**src/rtl/qam_sym_packer.sv**
```systemverilog
// qam_sym_packer
//   Converts a framed byte stream into 4-bit symbols for the 16-QAM modulator.
//   Each frame starts with an alternating preamble (PRE_SYM, ~PRE_SYM, ...).
//   After the preamble, each byte is sent as two nibbles, MS nibble first.
//
// Ports
//   axi_clk    clock, rising edge
//   axi_rst    synchronous active-high reset
//   s_valid    byte input handshake: valid
//   s_data     byte input: data
//   s_last     byte input: last byte of frame
//   s_ready    byte input handshake: ready
//   sym_valid  symbol output: valid
//   sym_data   symbol output: data
//   sym_ready  symbol output: downstream ready
//   sym_sof    high with the first preamble symbol of each frame
//   busy       high whenever the packer is not idle
//   frame_cnt  completed frames, wraps at all-ones
//
// state    | meaning
// ---------+-----------------------------------------------------------
// ST_IDLE  | waiting for the first byte of a frame, buffer empty
// ST_PRE   | emitting preamble symbols, first byte held in buffer
// ST_DATA  | emitting nibbles of buffered bytes, refilling as they drain

module qam_sym_packer #(
   parameter int           PREAMBLE_LEN = 8,
   parameter logic [3:0]   PRE_SYM      = 4'h3,
   parameter int           CNT_WIDTH    = 16
) (
   input  logic                 axi_clk,
   input  logic                 axi_rst,
   input  logic                 s_valid,
   input  logic [7:0]           s_data,
   input  logic                 s_last,
   output logic                 s_ready,
   output logic                 sym_valid,
   output logic [3:0]           sym_data,
   input  logic                 sym_ready,
   output logic                 sym_sof,
   output logic                 busy,
   output logic [CNT_WIDTH-1:0] frame_cnt
);

   localparam int PCW = $clog2(PREAMBLE_LEN + 1);
   localparam logic [PCW-1:0] PRE_LAST = PCW'(PREAMBLE_LEN - 1);

   typedef enum logic [1:0] {
      ST_IDLE = 2'd0,
      ST_PRE  = 2'd1,
      ST_DATA = 2'd2
   } state_t;

   state_t               state_q, state_d;
   logic [7:0]           buf_data_q, buf_data_d;
   logic                 buf_last_q, buf_last_d;
   logic                 buf_full_q, buf_full_d;
   logic                 nib_sel_q, nib_sel_d;
   logic [PCW-1:0]       pre_cnt_q, pre_cnt_d;
   logic [CNT_WIDTH-1:0] frame_cnt_q, frame_cnt_d;

   logic       s_ready_w;
   logic       sym_valid_w;
   logic [3:0] sym_data_w;
   logic       sym_sof_w;
   logic       s_hs;
   logic       sym_hs;

   // Output decode from registered state. s_ready in ST_DATA looks at
   // sym_ready so a byte can be refilled in the same cycle the last
   // nibble of the previous byte leaves, keeping the stream bubble-free.
   always_comb begin
      s_ready_w   = 1'b0;
      sym_valid_w = 1'b0;
      sym_data_w  = 4'h0;
      sym_sof_w   = 1'b0;
      unique case (state_q)
         ST_IDLE: begin
            s_ready_w = 1'b1;
         end
         ST_PRE: begin
            sym_valid_w = 1'b1;
            sym_data_w  = pre_cnt_q[0] ? ~PRE_SYM : PRE_SYM;
            sym_sof_w   = (pre_cnt_q == '0);
         end
         ST_DATA: begin
            sym_valid_w = buf_full_q;
            sym_data_w  = nib_sel_q ? buf_data_q[3:0] : buf_data_q[7:4];
            s_ready_w   = !buf_full_q || (nib_sel_q && sym_ready && !buf_last_q);
         end
         default: begin
            s_ready_w = 1'b0;
         end
      endcase
   end

   assign s_hs   = s_valid && s_ready_w;
   assign sym_hs = sym_valid_w && sym_ready;

   always_comb begin
      state_d     = state_q;
      buf_data_d  = buf_data_q;
      buf_last_d  = buf_last_q;
      buf_full_d  = buf_full_q;
      nib_sel_d   = nib_sel_q;
      pre_cnt_d   = pre_cnt_q;
      frame_cnt_d = frame_cnt_q;
      unique case (state_q)
         ST_IDLE: begin
            if (s_hs) begin
               buf_data_d = s_data;
               buf_last_d = s_last;
               buf_full_d = 1'b1;
               pre_cnt_d  = '0;
               state_d    = ST_PRE;
            end
         end
         ST_PRE: begin
            if (sym_hs) begin
               pre_cnt_d = pre_cnt_q + PCW'(1);
               if (pre_cnt_q == PRE_LAST) begin
                  nib_sel_d = 1'b0;
                  state_d   = ST_DATA;
               end
            end
         end
         ST_DATA: begin
            if (sym_hs) begin
               if (!nib_sel_q) begin
                  nib_sel_d = 1'b1;
               end else if (buf_last_q) begin
                  nib_sel_d   = 1'b0;
                  buf_full_d  = 1'b0;
                  frame_cnt_d = frame_cnt_q + CNT_WIDTH'(1);
                  state_d     = ST_IDLE;
               end else begin
                  nib_sel_d = 1'b0;
                  if (s_hs) begin
                     buf_data_d = s_data;
                     buf_last_d = s_last;
                  end else begin
                     buf_full_d = 1'b0;
                  end
               end
            end else if (s_hs) begin
               // buffer was empty (input gap): refill, start at MS nibble
               buf_data_d = s_data;
               buf_last_d = s_last;
               buf_full_d = 1'b1;
               nib_sel_d  = 1'b0;
            end
         end
         default: begin
            state_d = ST_IDLE;
         end
      endcase
   end

   always_ff @(posedge axi_clk) begin
      if (axi_rst) begin
         state_q     <= ST_IDLE;
         buf_data_q  <= 8'h00;
         buf_last_q  <= 1'b0;
         buf_full_q  <= 1'b0;
         nib_sel_q   <= 1'b0;
         pre_cnt_q   <= '0;
         frame_cnt_q <= '0;
      end else begin
         state_q     <= state_d;
         buf_data_q  <= buf_data_d;
         buf_last_q  <= buf_last_d;
         buf_full_q  <= buf_full_d;
         nib_sel_q   <= nib_sel_d;
         pre_cnt_q   <= pre_cnt_d;
         frame_cnt_q <= frame_cnt_d;
      end
   end

   // Handshake outputs are forced quiet while reset is held, even if the
   // state registers still hold a mid-frame state.
   assign s_ready   = s_ready_w   && !axi_rst;
   assign sym_valid = sym_valid_w && !axi_rst;
   assign sym_sof   = sym_sof_w   && !axi_rst;
   assign sym_data  = sym_data_w;
   assign busy      = (state_q != ST_IDLE) && !axi_rst;
   assign frame_cnt = frame_cnt_q;

endmodule

```
**config.mk**
```make
export PLATFORM = ihp-sg13g2
export DESIGN_NAME = qam_sym_packer
export DESIGN_NICKNAME = d
export VERILOG_FILES = /design/src/rtl/qam_sym_packer.sv
export SDC_FILE = /design/constraint.sdc
export NUM_CORES = 1
export LEC_CHECK = 0
export BUFFER_PORTS_ARGS = -buffer_cell sg13g2_buf_4
export CAP_MARGIN = 20
export CORE_ASPECT_RATIO = 0.6
export CORE_MARGIN = 35
export CORE_UTILIZATION = 50
export CTS_CLUSTER_DIAMETER = 100
export CTS_CLUSTER_SIZE = 7
export DETAILED_ROUTE_END_ITERATION = 12
export GPL_TIMING_DRIVEN = 1
export PLACE_DENSITY = 0.74
export SYNTH_ARGS = -nofsm -noshare
export SYNTH_HDL_FRONTEND = slang
export SYNTH_SLANG_ARGS = --single-unit
```
**constraint.sdc**
```tcl
create_clock -name axi_clk -period 1.22 [get_ports axi_clk]
set_input_delay 0.122 -clock axi_clk [delete_from_list [all_inputs] [get_ports axi_clk]]
set_output_delay 0.122 -clock axi_clk [all_outputs]
set_load 0.02 [all_outputs]
```
==> results.tsv, run 1 <==
metric	value	unit
outcome	complete, no violations	
die outline area	0.0236	mm^2
Metal2 global-route usage	8.90	%
fin util	69.6	%
cell area after synthesis	0.00338	mm^2
Die X	176	um
first-pass GRT wire length	10.7	mm
switching power	361	uW
pin count of the biggest net entering global routing	9	
Die Height	134	um
post-synthesis sequential area ratio	47.8	%
number of port buffers	36	
post-DR vias/cell	5.25	
Avg WL per Cell	21.6	um
top-count cell post-synth	dfrbpq_1	
leakage	140	nW
Clk Latency, worst-skew pair	0.23	ns
TNS Setup	0	ns
Slew Limit Fails	0	
CTS tree	done	
hold_ws	0.0554	ns
final worst slack	0.0878	ns
first drt pass iteration count	4	
FMAX	883	MHz
initial core utilization	52.7	%
Yosys cell types	30	
part of the power in combinational logic	6.5	%
Peak supply drop	0.00402	V
min-delay worst type	input pin to flop	
DR iter-0 viols	47	
tap cells	0	
area share of the largest cell type after synthesis	47.8	%
Critical Path RT	1.33	ns
DRC	0	
Flop pwr share	68.0	%
Slew HR	90.6	%
share of cells above drive strength 1	18.3	%
CTS Root Cell	buf_4	
GRT busiest layer	Metal2	
global-route usage over all layers	4.00	%
initial antenna violation count	0	
critical setup path kind	flop to flop	
Worst Skew	0.00610	ns
Syn-to-layout area delta	32.0	%
H-tree depth	3	
vias in the first global route	1795	
Sw Share	16.4	%
max-fanout violation count	0	
RSZ-0062 raised after global routing	no	
antenna diode count	0	
cell taking the most area after synthesis	dfrbpq_1	
PD cells	493	mW/mm^2
largest cells by area after synthesis	dfrbpq_1, a21oi_1, nand2_1	
Startpoint Class	flop	
Min-Delay Path Depth	2	
crit path DAT	1.24	ns
Reg2Reg Depth	6	
Syn. warnings	1	
worst slew pin tran	0.235	ns
Pint	1.84	mW
synthesized area per cell	15.5	um^2
CTS clk-pin slew, worst paths	0.04	ns
Tmin final	1.13	ns
Final nets	331	
Post-Synthesis Cells	219	
endpoints failing setup	0	
CTS max path bufs	2	
max_cap viols	0	
hold_buf cts	0	
Core Rows	16	
Overflow after GRT	0	
I/O Pins	37	
Tcrit/Tclk final	92.8	%
DP Worst Slack	0.0674	ns
Top FF cell, synth	dfrbpq_1	
GR Util Metal4	0	%
Clock Power Share	25.5	%
CORE AREA	0.00642	mm^2
GR Layer Usage Metal3	7.26	%
CP Max Fanout	8	
WL final	6.99	mm
post-synthesis sequential element count	33	
Sink Count	33	
Worst Setup End Kind	flop	
routed vias	1695	
Commonest cells post-synth	dfrbpq_1, a21oi_1, nand2_1	
final hold vios	0	
DP HPWL	5.78	mm
Routability Congestion	0.484	
Num CTS Buffers	9	
antenna viol nets, final	0	
[kinds of logic (layout without fill, tap and decap cells)]
logic type	Yosys count	in the layout	share of synthesized area, %
compound gates	49	49	13.8
mux	1	1	0.536
other cells	1	33	0.214
flops	33	33	47.8
xor+xnor	9	9	3.86
buf+inv	26	98	5.74
simple gates	100	100	28.1
[path summary, 6_finish.rpt]
kind	slack (ns)	to	from
min	0.06	frame_cnt[0]	axi_rst
min reg2reg	0.30	buf_data_q[4]	buf_data_q[4]
max reg2reg	0.09	frame_cnt[5]	buf_full_q
max	0.09	frame_cnt[5]	buf_full_q
[power groups by stage]
stage / registers [mW] / logic [mW] / clock network (mW)
2_1_floorplan: 1.51 / 0.0816 / 0
3_3_place_gp: 1.51 / 0.140 / 0
3_5_place_dp: 1.51 / 0.141 / 0
4_1_cts: 1.50 / 0.142 / 0.572
5_1_grt: 1.50 / 0.159 / 0.615
6_report: 1.50 / 0.143 / 0.562
[cell type report]
cell class / instances / area (um^2)
clock buffer: 9 / 131
clock inverter: 7 / 38.1
fill: 333 / 1950
inverter: 14 / 76.2
multi-input combinational: 159 / 1590
sequential: 33 / 1620
tie: 33 / 240
timing repair buffer: 68 / 778
[layer usage]
metal   vias to the layer above  wire length [um]
Metal1                      948                 -
Metal3                       14              3390
Metal4                        0                58
Metal5                        -                 0
Metal2                      733              3540
[what timing repair did]
item / 4_1_cts / 5_1_grt
setup endpoints to repair: 5 / 12
pin swaps: 0 / 3
setup buffers: 1 / 5
gates cloned: 0 / 0
resized for setup: 1 / 4
[placed cells by master (no fill, tap or decap)]
cell type / instances
or4_2: 1
nor2b_2: 1
buf_2: 5
nor2b_1: 7
nor3_1: 4
buf_4: 47
nor4_2: 3
xnor2_1: 8
nor4_1: 3
or4_1: 5
nand2b_2: 1
mux2_1: 1
o21ai_1: 15
a21oi_1: 28
or3_1: 4
nand2b_1: 3
nor2_1: 18
nand3_1: 5
and4_1: 1
nor2_2: 1
a221oi_1: 1
a21o_1: 4
and2_1: 3
dfrbpq_1: 33
inv_1: 21
nand3b_1: 5
a22oi_1: 1
nand4_1: 9
tiehi: 33
nand2_1: 26
xor2_1: 1
buf_1: 25
[critical path: stages, from the launching register on]
cell	delay, ns
dfrbpq_1	0.22
nand4_1	0.16
buf_4	0.14
buf_2	0.11
nor4_1	0.20
xnor2_1	0.14
nor2_1	0.05
[state kept, by name, indices dropped and copies added, names as in the netlist]
| register | count |
|---|---|
| buf_data_q | 8 |
| frame_cnt | 16 |
| buf_full_q | 1 |
| buf_last_q | 1 |
| nib_sel_q | 1 |
| pre_cnt_q | 4 |
| state_q | 2 |
[metrics by stage]
stage | std cells | total power, mW | cell area, um^2
finish | 323 | 2.20 | 4470
global route | 323 | 2.27 | 4470
CTS | 318 | 2.21 | 4400
detailed placement | 301 | 1.66 | 4220
global placement | 301 | 1.65 | 4220
floorplan | 251 | 1.59 | 3620
Note: power is estimated with default switching activity, not from simulation.
==> run 2, diff against run 1 <==
--- a/config.mk
+++ b/config.mk
@@ -10,11 +10,12 @@
 export CORE_ASPECT_RATIO = 0.6
 export CORE_MARGIN = 35
 export CORE_UTILIZATION = 50
+export CTS_BUF_LIST = sg13g2_buf_16
 export CTS_CLUSTER_DIAMETER = 100
-export CTS_CLUSTER_SIZE = 7
 export DETAILED_ROUTE_END_ITERATION = 12
 export GPL_TIMING_DRIVEN = 1
 export PLACE_DENSITY = 0.74
+export RECOVER_POWER = 25
 export SYNTH_ARGS = -nofsm -noshare
 export SYNTH_HDL_FRONTEND = slang
 export SYNTH_SLANG_ARGS = --single-unit
==> results.tsv, run 2 (synthesis gave the netlist of run 1 again) <==
metric	value	unit
hold_ws	0.125	ns
Avg WL per Cell	21.7	um
antenna diode count	0	
post-DR vias/cell	5.26	
PD cells	674	mW/mm^2
Startpoint Class	flop	
TNS Setup	0	ns
outcome	complete, no violations	
CP peak stage delay	0.21	ns
Slew HR	90.8	%
Metal4 wire len	81	um
CP Max Fanout	6	
min-delay worst type	input pin to flop	
Num CTS Buffers	9	
DP Cell Count	301	
area of placed instances	0.00422	mm^2
RSZ-0062 raised after global routing	yes	
GRT busiest layer	Metal2	
routed vias	1689	
initial core utilization	52.7	%
Sink Count	33	
Routability Congestion	0.484	
Die X	176	um
Peak supply drop	0.00403	V
critical setup path kind	flop to output port	
final hold vios	0	
GR Util Metal4	0	%
Power Total	3.13	mW
Core Rows	16	
DRC	0	
reg2reg setup slack	0.10	ns
WL final	6.95	mm
Clk Latency, worst-skew pair	0.16	ns
Largest register FFs	16	
Critical Path RT	1.10	ns
crit path DAT	1.02	ns
vias in the first global route	1793	
CORE AREA	0.00642	mm^2
Worst Skew	0.00222	ns
share of cells above drive strength 1	14.3	%
DR iter-0 viols	59	
final worst slack	0.0774	ns
Slowest-stage cell, CP	nand3b_1	
Metal2 global-route usage	8.75	%
fin util	72.3	%
GR Layer Usage Metal3	7.33	%
Tcrit/Tclk final	93.7	%
Metal3 WL	3.40	mm
Metal2 WL	3.47	mm
hold_buf cts	0	
first drt pass iteration count	4	
H-tree depth	3	
post-route non-filler standard cell count	321	
antenna viol nets, final	0	
most frequent cells in the layout	buf_1, dfrbpq_1, tiehi	
Tmin final	1.14	ns
most common cell after layout, fill and taps aside	buf_1	
leakage	136	nW
pin count of the biggest net entering global routing	9	
worst slew pin tran	0.232	ns
die outline area	0.0236	mm^2
first-pass GRT wire length	10.7	mm
crit-path most repeated cell	buf_1	
number of port buffers	36	
Worst Setup End Kind	output port	
CTS max path bufs	2	
Final nets	329	
CP Cell Sequence	buf_1 -> nand3b_1 -> buf_1 -> o21ai_1 -> buf_4	
Slew Limit Fails	0	
Syn-to-layout area delta	37.2	%
DP HPWL	5.78	mm
endpoints failing setup	0	
tap cells	0	
Overflow after GRT	0	
DP Worst Slack	0.0674	ns
FMAX	875	MHz
global-route usage over all layers	3.99	%
max-fanout violation count	0	
CTS Root Cell	buf_16	
initial antenna violation count	0	
I/O Pins	37	
CTS clk-pin slew, worst paths	0.02	ns
Design Area, Final	0.00464	mm^2
CTS tree	done	
Die Height	134	um
max_cap viols	0	
## run 2: cell types whose count changed in the layout (fill, tap and decap cells not counted), sizes merged
| cell | previous run | this run |
|---|---|---|
| buf | 77 | 75 |
## run 2: final timing paths
kind	startpoint	endpoint	cells past startpoint
max	state_q[1]	sym_data[2]	5
max reg2reg	buf_full_q	frame_cnt[4]	6
min	axi_rst	frame_cnt[0]	2
min reg2reg	buf_data_q[4]	buf_data_q[4]	2
## run 2: per-layer routing
| metal | vias to the layer above | part of all wire (%) |
|---|---|---|
| Metal5 | - | 0 |
| Metal4 | 0 | 1.2 |
| Metal3 | 17 | 49 |
| Metal2 | 724 | 50 |
| Metal1 | 948 | - |
## run 2: repair_timing
action / CTS / global route
setup buffers: 0 / 4
setup endpoints to repair: 0 / 11
resized for setup: 0 / 2
## run 2: layout make-up
cell class	count	area [um^2]
Sequential cell	33	1620
Clock buffer	9	408
Multi-Input combinational cell	159	1570
Timing Repair Buffer	66	688
Clock inverter	7	38.1
Inverter	14	76.2
Tie cell	33	240
Fill cell	317	1770
## run 2: critical path: cells and delay by family, from the launching register on
family / cells / cell delay, ns
AOI/OAI and AO/OA: 1 / 0.06
DFF: 1 / 0.19
and+or+nand+nor: 1 / 0.21
buffers and inverters: 3 / 0.40
## run 2: power breakdown
group | internal (mW) | switching [mW] | total (mW)
Clock | 1.09 | 0.396 | 1.48
Sequential | 1.49 | 0.00913 | 1.50
Combinational | 0.0643 | 0.0781 | 0.143
